This run uses the IHP SG13G2 PDK with a modified .lib file. The gates' delay, capacitance and power values were changed, so the results differ from those of the original IHP SG13G2. The other PDK files (.lef, .gds, wire RC) are unchanged.

==> src/rtl/product_accumulator_if.sv <==
// Product-beat input port and burst-result output port of the product accumulator.
// master = producer/consumer side, slave = accumulator.
interface product_accumulator_if #(
    parameter int PROD_W    = 10,
    parameter int ACC_W     = 16,
    parameter int MAX_TERMS = 8
);
    localparam int CW = $clog2(MAX_TERMS + 1);

    logic              clear;
    logic              in_valid;
    logic              in_ready;
    logic [PROD_W-1:0] in_prod;
    logic              in_last;
    logic              out_valid;
    logic              out_ready;
    logic [ACC_W-1:0]  out_sum;
    logic [CW-1:0]     out_count;
    logic              out_ovf;

    modport master (
        output clear, in_valid, in_prod, in_last, out_ready,
        input  in_ready, out_valid, out_sum, out_count, out_ovf
    );

    modport slave (
        input  clear, in_valid, in_prod, in_last, out_ready,
        output in_ready, out_valid, out_sum, out_count, out_ovf
    );
endinterface

==> src/rtl/product_accumulator.sv <==
// Sums a burst of unsigned multiplier products into a saturating accumulator, one result per burst.
// Latency: closing beat accepted at edge N -> out_valid high after edge N.
// Backpressure: in_ready low while a result is held; input stalls until the result is taken.
module product_accumulator #(
    parameter int PROD_W    = 10,
    parameter int ACC_W     = 16,
    parameter int MAX_TERMS = 8
) (
    input  logic                      clk,
    input  logic                      rst_n,
    product_accumulator_if.slave      bus
);
    localparam int CW = $clog2(MAX_TERMS + 1);

    typedef enum logic {
        ACCUM = 1'b0,
        HOLD  = 1'b1
    } state_t;

    typedef struct packed {
        logic [ACC_W-1:0] sum;
        logic [CW-1:0]    count;
        logic             ovf;
    } res_t;

    state_t           state_q, state_d;
    logic [ACC_W-1:0] acc_q, acc_d;
    logic [CW-1:0]    cnt_q, cnt_d;
    logic             ovf_q, ovf_d;
    logic             out_vld_q, out_vld_d;
    res_t             res_q, res_d;

    logic             beat_acc;
    logic             closing;
    logic [ACC_W:0]   nsum;
    logic [ACC_W-1:0] acc_nx;
    logic [CW-1:0]    cnt_nx;
    logic             ovf_nx;

    assign bus.in_ready  = (state_q == ACCUM);
    assign bus.out_valid = out_vld_q;
    assign bus.out_sum   = res_q.sum;
    assign bus.out_count = res_q.count;
    assign bus.out_ovf   = res_q.ovf;

    // One extra bit on the adder exposes the carry used for saturation.
    assign beat_acc = bus.in_valid && (state_q == ACCUM) && !bus.clear;
    assign nsum     = {1'b0, acc_q} + {{(ACC_W + 1 - PROD_W){1'b0}}, bus.in_prod};
    assign acc_nx   = nsum[ACC_W] ? {ACC_W{1'b1}} : nsum[ACC_W-1:0];
    assign ovf_nx   = ovf_q | nsum[ACC_W];
    assign cnt_nx   = cnt_q + CW'(1);
    assign closing  = beat_acc && (bus.in_last || (cnt_nx == CW'(MAX_TERMS)));

    always_comb begin
        state_d   = state_q;
        acc_d     = acc_q;
        cnt_d     = cnt_q;
        ovf_d     = ovf_q;
        out_vld_d = out_vld_q;
        res_d     = res_q;

        if (bus.clear) begin
            // Abort wins over both a coincident beat and a coincident result pickup.
            state_d   = ACCUM;
            acc_d     = '0;
            cnt_d     = '0;
            ovf_d     = 1'b0;
            out_vld_d = 1'b0;
        end else begin
            case (state_q)
                ACCUM: begin
                    if (beat_acc) begin
                        acc_d = acc_nx;
                        cnt_d = cnt_nx;
                        ovf_d = ovf_nx;
                        if (closing) begin
                            res_d.sum   = acc_nx;
                            res_d.count = cnt_nx;
                            res_d.ovf   = ovf_nx;
                            out_vld_d   = 1'b1;
                            state_d     = HOLD;
                        end
                    end
                end
                HOLD: begin
                    if (out_vld_q && bus.out_ready) begin
                        out_vld_d = 1'b0;
                        acc_d     = '0;
                        cnt_d     = '0;
                        ovf_d     = 1'b0;
                        state_d   = ACCUM;
                    end
                end
                default: state_d = ACCUM;
            endcase
        end
    end

    always_ff @(posedge clk or negedge rst_n) begin
        if (!rst_n) begin
            state_q   <= ACCUM;
            acc_q     <= '0;
            cnt_q     <= '0;
            ovf_q     <= 1'b0;
            out_vld_q <= 1'b0;
            res_q     <= '0;
        end else begin
            state_q   <= state_d;
            acc_q     <= acc_d;
            cnt_q     <= cnt_d;
            ovf_q     <= ovf_d;
            out_vld_q <= out_vld_d;
            res_q     <= res_d;
        end
    end
endmodule

==> src/flat_wrapper.sv <==
// flat-port wrapper written by rule: the top's interface ports become plain ports
module product_accumulator_flat 
#(
    parameter int PROD_W    = 10,
    parameter int ACC_W     = 16,
    parameter int MAX_TERMS = 8
)
  (clk, rst_n, bus_clear, bus_in_valid, bus_in_prod, bus_in_last, bus_out_ready, bus_in_ready, bus_out_valid, bus_out_sum, bus_out_count, bus_out_ovf);
  product_accumulator_if #(.PROD_W(PROD_W), .ACC_W(ACC_W), .MAX_TERMS(MAX_TERMS)) bus_i ();
  input  logic clk;
  input  logic rst_n;
  input wire logic [$bits(bus_i.clear)-1:0] bus_clear;
  input wire logic [$bits(bus_i.in_valid)-1:0] bus_in_valid;
  input wire logic [$bits(bus_i.in_prod)-1:0] bus_in_prod;
  input wire logic [$bits(bus_i.in_last)-1:0] bus_in_last;
  input wire logic [$bits(bus_i.out_ready)-1:0] bus_out_ready;
  output wire logic [$bits(bus_i.in_ready)-1:0] bus_in_ready;
  output wire logic [$bits(bus_i.out_valid)-1:0] bus_out_valid;
  output wire logic [$bits(bus_i.out_sum)-1:0] bus_out_sum;
  output wire logic [$bits(bus_i.out_count)-1:0] bus_out_count;
  output wire logic [$bits(bus_i.out_ovf)-1:0] bus_out_ovf;
  assign bus_i.clear = bus_clear;
  assign bus_i.in_valid = bus_in_valid;
  assign bus_i.in_prod = bus_in_prod;
  assign bus_i.in_last = bus_in_last;
  assign bus_i.out_ready = bus_out_ready;
  assign bus_in_ready = bus_i.in_ready;
  assign bus_out_valid = bus_i.out_valid;
  assign bus_out_sum = bus_i.out_sum;
  assign bus_out_count = bus_i.out_count;
  assign bus_out_ovf = bus_i.out_ovf;
  product_accumulator #(.PROD_W(PROD_W), .ACC_W(ACC_W), .MAX_TERMS(MAX_TERMS)) u_core (.clk(clk), .rst_n(rst_n), .bus(bus_i));
endmodule
==> config.mk <==
export PLATFORM = ihp-sg13g2
export DESIGN_NAME = product_accumulator_flat
export DESIGN_NICKNAME = d
export VERILOG_FILES = /design/src/rtl/product_accumulator_if.sv /design/src/rtl/product_accumulator.sv /design/src/flat_wrapper.sv
export SDC_FILE = /design/constraint.sdc
export NUM_CORES = 1
export LEC_CHECK = 0
export ABC_AREA = 1
export BUFFER_PORTS_ARGS = -buffer_cell sg13g2_buf_2
export CAP_MARGIN = 20
export CORE_UTILIZATION = 40
export DETAILED_ROUTE_END_ITERATION = 10
export LIB_FILES = /design/modified/sg13g2_stdcell_typ_1p20V_25C.lib
export PLACE_DENSITY = 0.69
export SYNTH_ARGS = -nofsm -noshare
export SYNTH_HDL_FRONTEND = slang
export SYNTH_SLANG_ARGS = --single-unit
==> constraint.sdc <==
create_clock -name clk -period 1.45 [get_ports clk]
set_input_delay 0.0725 -clock clk [delete_from_list [all_inputs] [get_ports clk]]
set_output_delay 0.0725 -clock clk [all_outputs]
set_load 0.01 [all_outputs]
==> ihp-sg13g2_excerpts/config.mk <==
# From ihp-sg13g2/config.mk (excerpt)
# A value set with ?= is a default, which the design's own settings replace.
export DONT_USE_CELLS += \
sg13g2_lgcp_1 \
sg13g2_sighold \
sg13g2_slgcp_1 \
sg13g2_dfrbp_2
export MIN_ROUTING_LAYER    ?= Metal2
export MAX_ROUTING_LAYER    ?= Metal5
==> ihp-sg13g2_excerpts/tech.lef <==
# From ihp-sg13g2/lef/sg13g2_tech.lef (excerpt)
LAYER Metal2
  TYPE ROUTING ;
  DIRECTION VERTICAL ;
  PITCH 0.48 ;
  WIDTH 0.20 ;
END Metal2
LAYER Metal3
  TYPE ROUTING ;
  DIRECTION HORIZONTAL ;
  PITCH 0.42 ;
  WIDTH 0.20 ;
END Metal3
LAYER Metal4
  TYPE ROUTING ;
  DIRECTION VERTICAL ;
  PITCH 0.48 ;
  WIDTH 0.20 ;
END Metal4
LAYER Metal5
  TYPE ROUTING ;
  DIRECTION HORIZONTAL ;
  PITCH 0.42 ;
  WIDTH 0.20 ;
END Metal5
# From ihp-sg13g2/lef/sg13g2_stdcell.lef (excerpt)
SITE CoreSite
  CLASS CORE ;
  SIZE 0.48 BY 3.78 ;
END CoreSite
==> ihp-sg13g2_excerpts/setRC.tcl <==
# From ihp-sg13g2/setRC.tcl (excerpt)
# Resistance in kohm and capacitance in pF, per um of wire. Final timing uses extracted values instead.
set_layer_rc -layer Metal2 -resistance 2.53519E-03 -capacitance 1.69121E-04
set_layer_rc -layer Metal3 -resistance 1.54329E-03 -capacitance 1.82832E-04
set_layer_rc -layer Metal4 -resistance 6.31424E-04 -capacitance 1.66454E-04
set_layer_rc -layer Metal5 -resistance 6.84051E-04 -capacitance 8.57431E-05
set_wire_rc -signal -resistance 2.07259E-03 -capacitance 1.73072E-04
set_wire_rc -clock -resistance 2.48603E-03 -capacitance 1.44812E-04
==> ihp-sg13g2_excerpts/modified/cells.lib <==
/* modified .lib (not the original values) */
/* An excerpt, not the whole library; the values are the modified ones that the flow read. It holds,
   for a selection of cell families, the type with the most total area after synthesis (run 1). Some
   cells of the worst setup path after layout (run 1) are included. Some of that path's arcs have
   their delay table, with only the index points near the path's slews and loads. The other tables
   are samples, cut to their first index points. Everything else is left out. */
/* /design/modified/sg13g2_stdcell_typ_1p20V_25C.lib (modified) */
library (sg13g2_stdcell_typ_1p20V_25C) {
  delay_model : table_lookup;
  capacitive_load_unit (1,pf);
  leakage_power_unit : "1pW";
  time_unit : "1ns";
  voltage_unit : "1V";
  input_threshold_pct_fall : 50;
  input_threshold_pct_rise : 50;
  nom_voltage : 1.2;
  output_threshold_pct_fall : 50;
  output_threshold_pct_rise : 50;
  slew_lower_threshold_pct_fall : 20;
  slew_lower_threshold_pct_rise : 20;
  slew_upper_threshold_pct_fall : 80;
  slew_upper_threshold_pct_rise : 80;
  power_lut_template (POWER_7x7ds1) {
    variable_1 : input_transition_time;
    variable_2 : total_output_net_capacitance;
  }
  lu_table_template (TIMING_DELAY_7x7ds1) {
    variable_1 : input_net_transition;
    variable_2 : total_output_net_capacitance;
  }
  power_lut_template (passive_POWER_7x1ds1) {
    variable_1 : input_transition_time;
  }
  cell (sg13g2_a21oi_1) {
    area : 9.072;
    cell_leakage_power : 119.056;
    pin (Y) {
      direction : "output";
      function : "!((A1*A2)+B1)";
      max_capacitance : 0.3;
      timing () {
        related_pin : "A1";
        timing_sense : negative_unate;
        timing_type : combinational;
        cell_rise (TIMING_DELAY_7x7ds1) {
          index_1 ("0.0186, 0.0966, 0.174");
          index_2 ("0.001, 0.0234, 0.039");
          values ( \
            "0.0445647, 0.169768, 0.255299", \
            "0.0690154, 0.200604, 0.286538", \
            "0.0823998, 0.226529, 0.313557" \
          );
        }
      }
    }
    pin (A1) {
      direction : "input";
      capacitance : 0.00313448;
      rise_capacitance : 0.00310536;
      fall_capacitance : 0.0031636;
    }
    pin (A2) {
      direction : "input";
      capacitance : 0.00317147;
      rise_capacitance : 0.00321965;
      fall_capacitance : 0.00312329;
    }
    pin (B1) {
      direction : "input";
      capacitance : 0.00299342;
      rise_capacitance : 0.00306675;
      fall_capacitance : 0.0029201;
    }
  }
  cell (sg13g2_and2_1) {
    area : 9.072;
    cell_leakage_power : 178.893;
    pin (X) {
      direction : "output";
      function : "(A*B)";
      max_capacitance : 0.3;
      timing () {
        related_pin : "A";
        timing_sense : positive_unate;
        timing_type : combinational;
        cell_rise (TIMING_DELAY_7x7ds1) {
          index_1 ("0.0186, 0.0966");
          index_2 ("0.001, 0.0234, 0.039");
          values ( \
            "0.0503861, 0.102662, 0.135877", \
            "0.0748503, 0.127866, 0.161023" \
          );
        }
      }
    }
    pin (A) {
      direction : "input";
      capacitance : 0.00335618;
      rise_capacitance : 0.00335857;
      fall_capacitance : 0.00335378;
    }
    pin (B) {
      direction : "input";
      capacitance : 0.00334768;
      rise_capacitance : 0.00341814;
      fall_capacitance : 0.00327722;
    }
  }
  cell (sg13g2_buf_1) {
    area : 7.2576;
    cell_leakage_power : 78.3251;
    pin (X) {
      direction : "output";
      function : "A";
      max_capacitance : 0.3;
      timing () {
        related_pin : "A";
        timing_sense : positive_unate;
        timing_type : combinational;
        cell_rise (TIMING_DELAY_7x7ds1) {
          index_1 ("0.0186, 0.0966, 0.174");
          index_2 ("0.001, 0.0234");
          values ( \
            "0.0457248, 0.10609", \
            "0.0763364, 0.13729", \
            "0.095485, 0.157117" \
          );
        }
      }
    }
    pin (A) {
      direction : "input";
      capacitance : 0.00221812;
      rise_capacitance : 0.00224688;
      fall_capacitance : 0.00218937;
    }
  }
  cell (sg13g2_dfrbpq_1) {
    area : 48.9888;
    cell_leakage_power : 387.992;
    pin (Q) {
      direction : "output";
      function : "IQ";
      max_capacitance : 0.3;
      timing () {
        related_pin : "CLK";
        timing_sense : non_unate;
        timing_type : rising_edge;
        cell_rise (TIMING_DELAY_7x7ds1) {
          index_1 ("0.0186, 0.0966, 0.174");
          index_2 ("0.001, 0.0234, 0.039");
          values ( \
            "0.090661, 0.128502, 0.153626", \
            "0.112452, 0.150627, 0.175818", \
            "0.12734, 0.165445, 0.190629" \
          );
        }
      }
    }
    pin (CLK) {
      direction : "input";
      capacitance : 0.00304665;
      rise_capacitance : 0.00326629;
      fall_capacitance : 0.0027904;
      internal_power () {
        rise_power (passive_POWER_7x1ds1) {
          index_1 ("0.0186, 0.0966");
          values ( \
            "0.0154655, 0.0149247" \
          );
        }
      }
    }
    pin (D) {
      direction : "input";
      capacitance : 0.00156158;
      rise_capacitance : 0.00155048;
      fall_capacitance : 0.00157269;
    }
    pin (RESET_B) {
      direction : "input";
      capacitance : 0.00559533;
      rise_capacitance : 0.00560625;
      fall_capacitance : 0.00558622;
    }
    ff (IQ,IQN) {
      clear : "RESET_B'";
      clocked_on : "CLK";
      next_state : "D";
    }
  }
  cell (sg13g2_inv_1) {
    area : 5.4432;
    cell_leakage_power : 76.2339;
    pin (Y) {
      direction : "output";
      function : "!(A)";
      max_capacitance : 0.3;
    }
    pin (A) {
      direction : "input";
      capacitance : 0.00346961;
      rise_capacitance : 0.00353223;
      fall_capacitance : 0.00340701;
    }
  }
  cell (sg13g2_inv_2) {
    area : 7.2576;
    pin (Y) {
      direction : "output";
      function : "!(A)";
      max_capacitance : 0.6;
      timing () {
        related_pin : "A";
        timing_sense : negative_unate;
        timing_type : combinational;
        cell_fall (TIMING_DELAY_7x7ds1) {
          index_1 ("0.0186, 0.0966, 0.174");
          index_2 ("0.001, 0.0468, 0.078");
          values ( \
            "0.0100356, 0.0415668, 0.0615705", \
            "0.0198465, 0.0680044, 0.0899232", \
            "0.0249181, 0.0876902, 0.113455" \
          );
        }
      }
    }
    pin (A) {
      direction : "input";
      capacitance : 0.0068666;
      rise_capacitance : 0.00698944;
      fall_capacitance : 0.00674375;
    }
  }
  cell (sg13g2_nand2_1) {
    area : 7.2576;
    cell_leakage_power : 56.0595;
    pin (Y) {
      direction : "output";
      function : "!(A*B)";
      max_capacitance : 0.3;
      internal_power () {
        related_pin : "B";
        rise_power (POWER_7x7ds1) {
          index_1 ("0.0186, 0.0966");
          index_2 ("0.001, 0.0234");
          values ( \
            "0.00314577, 0.0033837", \
            "0.00289975, 0.00316417" \
          );
        }
      }
    }
    pin (A) {
      direction : "input";
      capacitance : 0.00300137;
      rise_capacitance : 0.00304475;
      fall_capacitance : 0.00295799;
    }
    pin (B) {
      direction : "input";
      capacitance : 0.00309724;
      rise_capacitance : 0.00321987;
      fall_capacitance : 0.00297461;
    }
  }
  cell (sg13g2_nand2_2) {
    area : 10.8864;
    pin (Y) {
      direction : "output";
      function : "!(A*B)";
      max_capacitance : 0.6;
      timing () {
        related_pin : "B";
        timing_sense : negative_unate;
        timing_type : combinational;
        cell_fall (TIMING_DELAY_7x7ds1) {
          index_1 ("0.0186, 0.0966");
          index_2 ("0.001, 0.0468");
          values ( \
            "0.0365584, 0.145172", \
            "0.0625175, 0.185467" \
          );
        }
      }
    }
    pin (A) {
      direction : "input";
      capacitance : 0.00581528;
      rise_capacitance : 0.00591159;
      fall_capacitance : 0.00571899;
    }
    pin (B) {
      direction : "input";
      capacitance : 0.00594166;
      rise_capacitance : 0.0061904;
      fall_capacitance : 0.00569291;
    }
  }
  cell (sg13g2_nor2_1) {
    area : 7.2576;
    cell_leakage_power : 48.9249;
    pin (Y) {
      direction : "output";
      function : "!(A+B)";
      max_capacitance : 0.3;
      timing () {
        related_pin : "B";
        timing_sense : negative_unate;
        timing_type : combinational;
        cell_fall (TIMING_DELAY_7x7ds1) {
          index_1 ("0.0186, 0.0966");
          index_2 ("0.001, 0.0234");
          values ( \
            "0.0155765, 0.0523558", \
            "0.0306695, 0.0850445" \
          );
        }
      }
    }
    pin (A) {
      direction : "input";
      capacitance : 0.00325353;
      rise_capacitance : 0.00322303;
      fall_capacitance : 0.00328402;
    }
    pin (B) {
      direction : "input";
      capacitance : 0.00312339;
      rise_capacitance : 0.00320226;
      fall_capacitance : 0.00304451;
    }
  }
  cell (sg13g2_o21ai_1) {
    area : 9.072;
    cell_leakage_power : 121.574;
    pin (Y) {
      direction : "output";
      function : "!((A1+A2)*B1)";
      max_capacitance : 0.3;
      timing () {
        related_pin : "A2";
        timing_sense : negative_unate;
        timing_type : combinational;
        cell_rise (TIMING_DELAY_7x7ds1) {
          index_1 ("0.0186, 0.0966");
          index_2 ("0.001, 0.0234");
          values ( \
            "0.0421083, 0.155782", \
            "0.0632861, 0.181434" \
          );
        }
      }
      internal_power () {
        related_pin : "B1";
        rise_power (POWER_7x7ds1) {
          index_1 ("0.0186, 0.0966, 0.174");
          index_2 ("0.001, 0.0234");
          values ( \
            "0.00329693, 0.00429672", \
            "0.00299836, 0.00383723", \
            "0.00328701, 0.00355562" \
          );
        }
      }
    }
    pin (A1) {
      direction : "input";
      capacitance : 0.00316926;
      rise_capacitance : 0.00325633;
      fall_capacitance : 0.00308218;
    }
    pin (A2) {
      direction : "input";
      capacitance : 0.00314016;
      rise_capacitance : 0.00331589;
      fall_capacitance : 0.00296444;
    }
    pin (B1) {
      direction : "input";
      capacitance : 0.00301705;
      rise_capacitance : 0.00310164;
      fall_capacitance : 0.00293246;
    }
  }
  cell (sg13g2_xnor2_1) {
    area : 14.5152;
    cell_leakage_power : 155.814;
    pin (Y) {
      direction : "output";
      function : "!(A^B)";
      max_capacitance : 0.3;
      timing () {
        related_pin : "A";
        timing_sense : non_unate;
        timing_type : combinational;
        cell_rise (TIMING_DELAY_7x7ds1) {
          index_1 ("0.0186, 0.0966");
          index_2 ("0.001, 0.0234, 0.039");
          values ( \
            "0.0440608, 0.150996, 0.223841", \
            "0.0663696, 0.177052, 0.250192" \
          );
        }
      }
    }
    pin (A) {
      direction : "input";
      capacitance : 0.00517205;
      rise_capacitance : 0.00520258;
      fall_capacitance : 0.00514151;
    }
    pin (B) {
      direction : "input";
      capacitance : 0.00468125;
      rise_capacitance : 0.00470084;
      fall_capacitance : 0.00466165;
    }
  }
}
(results with the modified .lib)
-- The excerpt's cells in the synthesized netlist (run 1)
- instances and area (cell type ; count ; area of all instances (um2)):
    dfrbpq_1 ; 44 ; 2155.5
    o21ai_1 ; 44 ; 399.2
    nand2_1 ; 45 ; 326.6
    nor2_1 ; 37 ; 268.5
    inv_1 ; 32 ; 174.2
    xnor2_1 ; 10 ; 145.2
    a21oi_1 ; 7 ; 63.5
    buf_1 ; 7 ; 50.8
    and2_1 ; 3 ; 27.2
    nand2_2 ; 1 ; 10.9
    inv_2 ; 1 ; 7.3
    types not in the excerpt (9) ; 42 ; 497.1
    total ; 273 ; 4125.9

-- Slew, load and delay along the final worst setup path (run 1)
Extracted parasitics: loads include the wires, and delays are computed at the effective capacitance, not at the whole load.
- path kind: reg2reg
- launch clock arrival: 0.2053 ns
- arcs (cell type ; pins ; edge in and out ; input wire delay (ns) ; input transition (ns) ; fanout ; output load (pF) ; cell delay (ns)):
    dfrbpq_1 ; CLK->Q ; rise->rise ; 0.0000 ; 0.0409 ; 3 ; 0.0226 ; 0.1333
    nand2_2 ; B->Y ; rise->fall ; 0.0003 ; 0.0572 ; 2 ; 0.0093 ; 0.0702
    o21ai_1 ; A2->Y ; fall->rise ; 0.0000 ; 0.0453 ; 2 ; 0.0100 ; 0.0957
    inv_1 ; A->Y ; rise->fall ; 0.0001 ; 0.0946 ; 1 ; 0.0066 ; 0.0339
    nor2b_2 ; A->Y ; fall->rise ; 0.0000 ; 0.0228 ; 2 ; 0.0111 ; 0.0441
    nor2b_2 ; A->Y ; rise->fall ; 0.0001 ; 0.0445 ; 2 ; 0.0126 ; 0.0304
    nor2b_2 ; A->Y ; fall->rise ; 0.0001 ; 0.0259 ; 1 ; 0.0072 ; 0.0364
    nor2b_2 ; A->Y ; rise->fall ; 0.0000 ; 0.0341 ; 3 ; 0.0159 ; 0.0311
    nor3_2 ; C->Y ; fall->rise ; 0.0002 ; 0.0291 ; 1 ; 0.0070 ; 0.0544
    nor2b_2 ; A->Y ; rise->fall ; 0.0000 ; 0.0562 ; 2 ; 0.0132 ; 0.0338
    nor2b_2 ; A->Y ; fall->rise ; 0.0002 ; 0.0264 ; 1 ; 0.0072 ; 0.0364
    nor2b_2 ; A->Y ; rise->fall ; 0.0001 ; 0.0338 ; 2 ; 0.0105 ; 0.0259
    nor3_2 ; C->Y ; fall->rise ; 0.0001 ; 0.0238 ; 1 ; 0.0080 ; 0.0563
    nor2b_2 ; A->Y ; rise->fall ; 0.0001 ; 0.0596 ; 5 ; 0.0240 ; 0.0462
    nor3_2 ; C->Y ; fall->rise ; 0.0003 ; 0.0377 ; 2 ; 0.0074 ; 0.0577
    inv_1 ; A->Y ; rise->fall ; 0.0000 ; 0.0588 ; 2 ; 0.0094 ; 0.0317
    nor2_2 ; B->Y ; fall->rise ; 0.0001 ; 0.0240 ; 2 ; 0.0117 ; 0.0465
    inv_2 ; A->Y ; rise->fall ; 0.0001 ; 0.0456 ; 2 ; 0.0112 ; 0.0216
    nor2b_2 ; A->Y ; fall->rise ; 0.0001 ; 0.0155 ; 7 ; 0.0431 ; 0.1092
    buf_1 ; A->X ; rise->rise ; 0.0005 ; 0.1347 ; 4 ; 0.0176 ; 0.1311
    nor2_1 ; B->Y ; rise->fall ; 0.0002 ; 0.0745 ; 2 ; 0.0079 ; 0.0415
    o21ai_1 ; A2->Y ; fall->rise ; 0.0000 ; 0.0288 ; 1 ; 0.0045 ; 0.0627
- data arrival time: 1.4385 ns
- data required time: 1.5843 ns
- setup slack: 0.1458 ns

(results with the modified .lib)
==> impl_metrics.json, run 1 <==
{
  "total_power_mw": 3.73,
  "hold_path_class": "primary input to asynchronous set/reset pin",
  "ir_drop_mv": 6.00,
  "routed_wl_um": 6780,
  "finalSetupViolCount": 0,
  "grt_antenna_before_repair": 0,
  "layout_common_cells": "nand2_1 (45), o21ai_1 (44), dfrbpq_1 (44), buf_2 (40), nor2_1 (37)",
  "worstPathMaxFanout": 7,
  "synth_warnings": 1,
  "final_common_cell": "nand2_1",
  "n_fill_cell": 608,
  "cts-buffers-inserted": 9,
  "post-place-ws_ns": 0.142,
  "synth-seq-cells": 44,
  "dieWidth_um": 137,
  "drv_slew": 0,
  "clock_latency_ns": 0.21,
  "crit_path_start_kind": "flip-flop",
  "drc": 0,
  "slew_headroom_pct": 91.3,
  "endpoint_kind": "flip-flop",
  "yosys.area.top_type": "dfrbpq_1",
  "grt_pass1_wl_um": 11100,
  "post_cts_resized": 0,
  "r2r_start": "u_core.acc_q[0]$_DFFE_PN0P_",
  "via_per_inst": 5.36,
  "wl_per_cell_um": 20.0,
  "nWellTaps": 0,
  "rsz0062_at_grt": "false",
  "gp_congestion": 0.480,
  "ctsLongestPathBuffers": 2,
  "io_pins": 39,
  "layout.nets": 353,
  "fin_skew_ns": 0.00252,
  "arrival_ns": 1.44,
  "drtPass1Iterations": 4,
  "die_area_um2": 18600,
  "cts.sinks": 44,
  "clkTransAtPathRegs_ns": 0.04,
  "io_buffers": 38,
  "yosysSeqAreaShare_pct": 52.2,
  "core_area_um2": 9950,
  "powerDensity_nw_per_um2": 790,
  "start_util_pct": 41.5,
  "tns_ns": 0,
  "setup_ws_ns": 0.146,
  "tightest_slew_ns": 0.217,
  "die_h_um": 137,
  "syn-num-nets": 289,
  "syn_to_final_growth_pct": 14.4,
  "yosys.cell_types.count": 20,
  "grt_overflow": 0,
  "maxCapViolCount": 0,
  "avgSynthCellArea_um2": 15.1,
  "drt_iter0_drc": 72,
  "yosys.area.top_type_share_pct": 52.2,
  "n_antenna_cell": 0,
  "status": "completed",
  "netlist_area_um2": 4130,
  "fmax_ghz": 0.767,
  "cp.required_ns": 1.58,
  "first_global_vias": 1914,
  "cts_setup_buffers": 0,
  "cts_root_buf": "buf_4",
  "dp_hpwl_um": 5310,
  "grtUsageTotal_pct": 5.38,
  "vias": 1818,
  "criticalPathCategory": "flip-flop to flip-flop",
  "synthTopCellsByArea": "dfrbpq_1 (52%), o21ai_1 (9.7%), nand2_1 (7.9%)",
  "drv_fanout": 0,
  "postSynthCellCount": 273,
  "drive_gt1_share_pct": 21.8,
  "num_rows": 26,
  "p_leak_nw": 353,
  "period_needed_ns": 1.30,
  "fin_util_pct": 47.4,
  "startpoint": "u_core.acc_q[0]$_DFFE_PN0P_",
  "grt_max_degree": 9,
  "antenna_left": 0,
  "period_share_pct": 89.9,
  "hold_violations": 0,
  "ctsHoldBuffers": 0,
  "cts_tree": "built",
  "h-tree-depth": 3
}
## area by class of cell
type / count / area (um2) / area share, %
flip-flops and latches: 44 / 2160 / 45.7
multi-input cells: 188 / 1710 / 36.3
repair buffers: 61 / 515 / 10.9
clock inverters: 4 / 21.8 / 0.461
clock buffers: 9 / 131 / 2.77
inverters: 33 / 181 / 3.84
## worst max-delay path, stage by stage (launching register included)
cell and delay (ns):
dfrbpq_1 0.13, nand2_2 0.07, o21ai_1 0.10, inv_1 0.03, nor2b_2 0.04, nor2b_2 0.03
nor2b_2 0.04, nor2b_2 0.03, nor3_2 0.05, nor2b_2 0.03, nor2b_2 0.04, nor2b_2 0.03
nor3_2 0.06, nor2b_2 0.05, nor3_2 0.06, inv_1 0.03, nor2_2 0.05, inv_2 0.02
nor2b_2 0.11, buf_1 0.13, nor2_1 0.04, o21ai_1 0.06
## cell usage after synthesis
cell type,instances
nor2b_2,9
nand2_2,1
nand2_1,45
a22oi_1,2
and2_1,3
nor4_1,1
buf_1,7
nor3_1,4
inv_1,32
nor3_2,3
o21ai_1,44
inv_2,1
nor2_1,37
buf_8,1
a21oi_1,7
xor2_1,4
dfrbpq_1,44
nor2b_1,7
nor2_2,11
xnor2_1,10
## cells by family (layout without fill, tap and decap cells)
logic type | Yosys count | count (layout) | synth area share [%]
xor gates and xnor gates | 14 | 14 | 4.93
and+or+nand+nor | 121 | 121 | 24.9
buffers and inverters | 41 | 107 | 6.20
AOI/OAI and AO/OA | 53 | 53 | 11.7
DFF | 44 | 44 | 52.2
## stage by stage
| stage | hold WS [ns] | cells | instance area [um2] |
|---|---|---|---|
| after floorplan | 0.129 | 273 | 4130 |
| after CTS | 0.0148 | 339 | 4720 |
| after global routing | 0.00733 | 339 | 4720 |
| after detailed placement | 0.173 | 326 | 4570 |
| after global placement | 0.172 | 326 | 4570 |
| final | 0.0276 | 339 | 4720 |
## sequential cells by signal (all words and copies together), names as in the netlist
signal / flops
u_core.cnt_q: 4
u_core.bus.out_valid: 1
u_core.state_q: 1
u_core.bus.out_ovf: 1
u_core.acc_q: 16
u_core.ovf_q: 1
u_core.bus.out_count: 4
u_core.bus.out_sum: 16
## where the power goes
part / internal (mW) / total, mW / switching (mW)
sequential: 2.57 / 2.62 / 0.0534
clock: 0.298 / 0.581 / 0.283
combinational: 0.281 / 0.524 / 0.243
## worst paths after layout
path,end,slack [ns],cells past startpoint
setup reg to reg,u_core.bus.out_sum[0]$_DFFE_PN0P_,0.15,21
hold reg to reg,u_core.bus.out_count[0]$_DFFE_PN0P_,0.18,1
min in group clk,u_core.bus.out_valid$_DFFE_PN0P_,0.05,4
setup / recovery,u_core.bus.out_sum[0]$_DFFE_PN0P_,0.15,21
hold / removal,u_core.acc_q[2]$_DFFE_PN0P_,0.03,1
max in group asynchronous,u_core.bus.out_sum[13]$_DFFE_PN0P_,0.95,3
## layer usage
layer / routed length (um) / global-route usage, % / vias to the layer above
Metal5: 0 / 0 / -
Metal4: 76 / 0 / 0
Metal3: 3060 / 9.13 / 12
Metal2: 3640 / 12.8 / 783
Metal1: - / - / 1023
(Power assumes the default switching activity.)
==> inputs of run 2 (changes only) <==
--- a/config.mk
+++ b/config.mk
@@ -6,12 +6,13 @@
 export NUM_CORES = 1
 export LEC_CHECK = 0
 export ABC_AREA = 1
-export BUFFER_PORTS_ARGS = -buffer_cell sg13g2_buf_2
 export CAP_MARGIN = 20
+export CORE_ASPECT_RATIO = 2
 export CORE_UTILIZATION = 40
 export DETAILED_ROUTE_END_ITERATION = 10
+export DONT_BUFFER_PORTS = 1
 export LIB_FILES = /design/modified/sg13g2_stdcell_typ_1p20V_25C.lib
-export PLACE_DENSITY = 0.69
+export PLACE_DENSITY = 0.64
 export SYNTH_ARGS = -nofsm -noshare
 export SYNTH_HDL_FRONTEND = slang
 export SYNTH_SLANG_ARGS = --single-unit
(results with the modified .lib)
==> impl_metrics.json, run 2 (synthesized netlist as in run 1, its figures left out) <==
{
  "die_h_um": 179,
  "nWellTaps": 0,
  "crit_top_cell": "nor2b_2",
  "drt_iter0_drc": 93,
  "cts.sinks": 44,
  "cts_root_buf": "buf_8",
  "endpoint_kind": "flip-flop",
  "arrival_ns": 1.31,
  "cp.required_ns": 1.53,
  "routed_wl_um": 7310,
  "final_common_cell": "nand2_1",
  "rsz0062_at_grt": "false",
  "maxCapViolCount": 0,
  "wl_metal2_um": 4540,
  "syn_to_final_growth_pct": 8.97,
  "n_antenna_cell": 0,
  "antenna_left": 0,
  "design_area_um2": 4500,
  "slew_headroom_pct": 90.3,
  "drv_slew": 0,
  "powerDensity_nw_per_um2": 887,
  "wl_per_cell_um": 24.2,
  "clkTransAtPathRegs_ns": 0.03,
  "worstPathMaxFanout": 6,
  "grt_pass1_wl_um": 11300,
  "core_area_um2": 10000,
  "vias": 1790,
  "hold_violations": 0,
  "drive_gt1_share_pct": 11.9,
  "wl_metal4_um": 136,
  "layout_common_cells": "nand2_1 (45), o21ai_1 (44), dfrbpq_1 (44), nor2_1 (37), inv_1 (36)",
  "ctsLongestPathBuffers": 2,
  "io_pins": 39,
  "grtUsageTotal_pct": 5.66,
  "p_leak_nw": 368,
  "ir_drop_mv": 6.96,
  "cts_tree": "built",
  "gp_congestion": 0.480,
  "crit_buf_inv": 4,
  "status": "completed",
  "tns_ns": 0,
  "crit_chain": "nand2_2 > o21ai_1 > inv_1 > nor2b_2 > nor2b_2 > nor2b_2 > nor2b_2 > nor3_2 > nor2b_2 > nor2b_2 > nor2b_2 > nor3_2 > nor2b_2 > nor3_2 > inv_1 > nor2_2 > inv_2 > nor2b_2 > buf_2 > nor2_1 > o21ai_1",
  "hold_path_class": "primary input to flip-flop",
  "criticalPathCategory": "flip-flop to flip-flop",
  "num_rows": 37,
  "drc": 0,
  "crit_path_start_kind": "flip-flop",
  "tightest_slew_ns": 0.243,
  "setup_ws_ns": 0.226,
  "post-place-ws_ns": 0.109,
  "first_global_vias": 1775,
  "grt_max_degree": 23,
  "drv_fanout": 0,
  "cts-buffers-inserted": 9,
  "clock_latency_ns": 0.16,
  "dp_hpwl_um": 5280,
  "die_area_um2": 19100,
  "grt_overflow": 0,
  "slowest_delay_ns": 0.13,
  "grt_antenna_before_repair": 0,
  "period_needed_ns": 1.22,
  "fin_skew_ns": 0.00296,
  "dieWidth_um": 107,
  "h-tree-depth": 3,
  "start_util_pct": 41.2,
  "crit_family": "simple AND/OR/NAND/NOR gates",
  "drtPass1Iterations": 4,
  "total_power_mw": 3.99,
  "layout.nets": 316,
  "fin_util_pct": 44.9,
  "io_buffers": 0,
  "period_share_pct": 84.4,
  "slowest_stage": "buf_2",
  "finalSetupViolCount": 0,
  "via_per_inst": 5.93,
  "place_area_um2": 4150,
  "wl_metal3_um": 2630,
  "fmax_ghz": 0.817
}
[run 2: cell count changes in the layout (fill, tap and decap cells not counted)]
cell / change
buf_1: -2
buf_2: -39
dlygate4sd3_1: +3
buf_4: -8
buf_8: +9
[run 2: final timing paths]
check                                                 start                                  end  slack, ns  depth (start not counted)
min in group asynchronous                             rst_n          u_core.acc_q[2]$_DFFE_PN0P_       0.40                          1
max in group asynchronous                             rst_n    u_core.bus.out_sum[2]$_DFFE_PN0P_       0.61                          3
worst min register to register  u_core.cnt_q[0]$_DFFE_PN0P_  u_core.bus.out_count[0]$_DFFE_PN0P_       0.17                          1
worst min-delay path                              bus_clear     u_core.bus.out_valid$_DFFE_PN0P_       0.05                          3
worst max-delay path            u_core.acc_q[0]$_DFFE_PN0P_          u_core.acc_q[0]$_DFFE_PN0P_       0.23                         21
worst max register to register  u_core.acc_q[0]$_DFFE_PN0P_          u_core.acc_q[0]$_DFFE_PN0P_       0.23                         21
[run 2: routing by layer]
metal | up-vias | share of wire [%] | track usage, %
Metal2 | 810 | 62 | 16.0
Metal1 | 949 | - | -
Metal3 | 31 | 36 | 7.52
Metal4 | 0 | 1.9 | 0
Metal5 | - | 0 | 0
[run 2: cell type report]
| type | instances | area (um2) |
|---|---|---|
| Clock buffer | 9 | 212 |
| Fill cell | 627 | 5510 |
| Multi-Input combinational cell | 188 | 1710 |
| Inverter | 33 | 181 |
| Sequential cell | 44 | 2160 |
| Timing Repair Buffer | 24 | 210 |
| Clock inverter | 4 | 21.8 |
[run 2: worst min-delay path, cell delays in order]
cell and delay [ns]:
nor2_1 0.02, inv_1 0.03, a22oi_1 0.06
[run 2: through the flow]
stage / cells / hold WS [ns]
3_5_place_dp: 278 / 0.144
6_report: 302 / 0.0463
4_1_cts: 294 / 0.0357
2_1_floorplan: 273 / 0.129
5_1_grt: 302 / 0.0348
3_3_place_gp: 278 / 0.147
[run 2: what timing repair did]
action / CTS / global route
hold endpoints to repair: 19 / 0
setup endpoints to repair: 0 / 16
resized for setup: 0 / 0
hold buffers: 3 / 0
setup buffers: 0 / 2
[run 2: power by group]
group | internal [mW] | total (mW) | switching [mW]
Sequential | 2.58 | 2.67 | 0.0903
Combinational | 0.206 | 0.406 | 0.199
Clock | 0.585 | 0.912 | 0.327
Total | 3.37 | 3.99 | 0.616
==> inputs of run 3 (changes only) <==
--- a/config.mk
+++ b/config.mk
@@ -12,7 +12,7 @@
 export DETAILED_ROUTE_END_ITERATION = 10
 export DONT_BUFFER_PORTS = 1
 export LIB_FILES = /design/modified/sg13g2_stdcell_typ_1p20V_25C.lib
-export PLACE_DENSITY = 0.64
+export PLACE_DENSITY = 0.66
 export SYNTH_ARGS = -nofsm -noshare
 export SYNTH_HDL_FRONTEND = slang
 export SYNTH_SLANG_ARGS = --single-unit
==> constraint.sdc (replaced) <==
create_clock -name clk -period 1 [get_ports clk]
set_input_delay 0.05 -clock clk [delete_from_list [all_inputs] [get_ports clk]]
set_output_delay 0.05 -clock clk [all_outputs]
set_load 0.01 [all_outputs]
(results with the modified .lib)
==> impl_metrics.json, run 3 (synthesized netlist as in run 1, its figures left out) <==
{
  "rsz0062_at_grt": "true",
  "startpoint": "u_core.acc_q[0]$_DFFE_PN0P_",
  "final_common_cell": "nand2_1",
  "finalSetupViolCount": 34,
  "antenna_left": 0,
  "grt_antenna_before_repair": 0,
  "wl_metal3_um": 2580,
  "dieWidth_um": 107,
  "p_leak_nw": 348,
  "hold_depth": 3,
  "n_antenna_cell": 0,
  "total_power_mw": 5.89,
  "wl_per_cell_um": 22.4,
  "crit_end": "u_core.acc_q[13]$_DFFE_PN0P_",
  "fin_skew_ns": 0.00344,
  "io_buffers": 0,
  "pwr-share-seq_pct": 65.7,
  "hold_violations": 0,
  "n_fill_cell": 634,
  "period_share_pct": 116,
  "status": "finished with violations",
  "power_frac_comb_pct": 11.1,
  "routed_wl_um": 7410,
  "r2r_start": "u_core.acc_q[0]$_DFFE_PN0P_",
  "dp_hpwl_um": 5600,
  "gp_congestion": 0.478,
  "powerDensity_nw_per_um2": 1240,
  "arrival_ns": 1.25,
  "crit_family": "simple AND/OR/NAND/NOR gates",
  "drt_iter0_drc": 109,
  "wl_metal2_um": 4670,
  "criticalPathCategory": "flip-flop to flip-flop",
  "r2r_setup_slack_ns": -0.16,
  "timing.rr.end": "u_core.acc_q[13]$_DFFE_PN0P_",
  "whs_ns": 0.0169,
  "cp.required_ns": 1.09,
  "worst_r2r_path_depth": 21,
  "crit_path_start_kind": "flip-flop",
  "crit_top_cell": "nor2b_2",
  "p_int_mw": 4.99,
  "setup_ws_ns": -0.159,
  "slowest_stage": "dfrbpq_2",
  "period_needed_ns": 1.16,
  "hold_path_class": "primary input to flip-flop",
  "layout.nets": 342,
  "crit_chain": "nand2_2 > o21ai_1 > inv_1 > nor2b_2 > nor2b_2 > nor2b_2 > nor2b_2 > nor3_2 > nor2b_2 > nor2b_2 > nor2b_2 > nor3_2 > nor2b_2 > nor3_2 > inv_1 > nor2_2 > inv_2 > nor2b_2 > buf_4 > nor2_1 > o21ai_1",
  "power.share.switching_pct": 15.4,
  "slowest_delay_ns": 0.11,
  "drive_gt1_share_pct": 14.5,
  "grt_pass1_wl_um": 11700,
  "h-tree-depth": 3,
  "num_rows": 37,
  "cts_tree": "built",
  "grtUsageTotal_pct": 5.77,
  "worstPathMaxFanout": 4,
  "top_layer_used": "Metal4",
  "start_util_pct": 41.2,
  "clock_latency_ns": 0.16,
  "endpoint_kind": "flip-flop",
  "grt_overflow": 0,
  "via_per_inst": 5.59,
  "ctsLongestPathBuffers": 2,
  "ir_drop_mv": 8.76,
  "die_h_um": 179,
  "p_clk_share_pct": 23.1,
  "tightest_slew_ns": 0.182,
  "syn_to_final_growth_pct": 15.5,
  "drv_slew": 0,
  "core_area_um2": 10000,
  "crit_buf_inv": 4,
  "die_area_um2": 19100,
  "cts.sinks": 44,
  "wl_metal4_um": 162,
  "cts-buffers-inserted": 9,
  "slew_headroom_pct": 92.7,
  "layout_common_cells": "nand2_1 (45), o21ai_1 (44), buf_1 (44), dfrbpq_1 (43), inv_1 (36)",
  "drtPass1Iterations": 4,
  "path_depth": 21,
  "clkTransAtPathRegs_ns": 0.03,
  "power.switching_mw": 0.907,
  "drv_fanout": 1,
  "cts_root_buf": "buf_8",
  "drc": 0,
  "violations": "max-fanout violations, negative setup slack",
  "vias": 1850,
  "fmax_ghz": 0.863,
  "maxCapViolCount": 0,
  "grt_max_degree": 45,
  "io_pins": 39,
  "first_global_vias": 1841,
  "nWellTaps": 0
}
## run 3: changes by cell type in the layout (fill, tap and decap cells not counted)
| cell | delta |
|---|---|
| nor2_1 | -4 |
| buf_8 | +1 |
| nor2_2 | +4 |
| buf_16 | +1 |
| buf_2 | +4 |
| dfrbpq_1 | -1 |
| dfrbpq_2 | +1 |
| buf_4 | +1 |
| buf_1 | +25 |
| dlygate4sd3_1 | -3 |
## run 3: through the flow
step / cells / cell area (um2) / setup WS, ns / utilization [%] / setup TNS [ns]
3_3_place_gp: 301 / 4350 / -0.0869 / 43.5 / -2.20
6_report: 331 / 4760 / -0.159 / 47.6 / -4.70
4_1_cts: 328 / 4700 / -0.144 / 47.0 / -4.11
5_1_grt: 331 / 4760 / -0.254 / 47.6 / -7.83
2_1_floorplan: 273 / 4130 / -0.0858 / - / -1.70
3_5_place_dp: 301 / 4350 / -0.152 / 43.5 / -4.09
## run 3: worst register-to-register path, stage by stage (launching register included)
cell and delay (ns):
dfrbpq_2 0.11, nand2_2 0.05, o21ai_1 0.08, inv_1 0.03
nor2b_2 0.04, nor2b_2 0.03, nor2b_2 0.04, nor2b_2 0.03
nor3_2 0.07, nor2b_2 0.03, nor2b_2 0.04, nor2b_2 0.03
nor3_2 0.06, nor2b_2 0.03, nor3_2 0.06, inv_1 0.03
nor2_2 0.06, inv_2 0.02, nor2b_2 0.07, buf_4 0.11
nor2_1 0.04, o21ai_1 0.05
## run 3: worst min-delay path by stage
| stage | start | end |
|---|---|---|
| floorplan | rst_n | u_core.acc_q[10]$_DFFE_PN0P_ |
| global placement | rst_n | u_core.bus.out_count[2]$_DFFE_PN0P_ |
| detailed placement | rst_n | u_core.bus.out_count[3]$_DFFE_PN0P_ |
| CTS | rst_n | u_core.bus.out_count[3]$_DFFE_PN0P_ |
| global route | bus_clear | u_core.bus.out_valid$_DFFE_PN0P_ |
| finish | bus_clear | u_core.bus.out_valid$_DFFE_PN0P_ |
## run 3: power by group through the flow
stage / Combinational [mW] / Clock [mW] / Sequential [mW]
2_1_floorplan: 0.465 / 0 / 3.87
3_3_place_gp: 0.574 / 0 / 3.91
3_5_place_dp: 0.585 / 0 / 3.91
4_1_cts: 0.620 / 1.39 / 3.89
5_1_grt: 0.720 / 1.47 / 3.90
6_report: 0.655 / 1.36 / 3.87
## run 3: repair_timing
| action | in CTS | in global routing |
|---|---|---|
| setup buffers | 12 | 4 |
| endpoints found under the setup margin | 34 | 34 |
| endpoints found under the hold margin | 44 | 44 |
| pin swaps | 1 | 4 |
| resized for setup | 4 | 2 |
| cloned | 0 | 0 |
## run 3: layout make-up
class	instances	area [um2]	share of cell area (%)
sequential	44	2160	45.3
clock inverter	4	21.8	0.457
multi-input combinational	188	1730	36.3
inverter	33	181	3.81
timing repair buffer	50	441	9.25
clock buffer	12	234	4.91
## run 3: layer usage
metal   GRT usage, %  up-vias
Metal1             -     1012
Metal4         0.246        0
Metal5             0        -
Metal3          7.24       23
Metal2          16.6      815
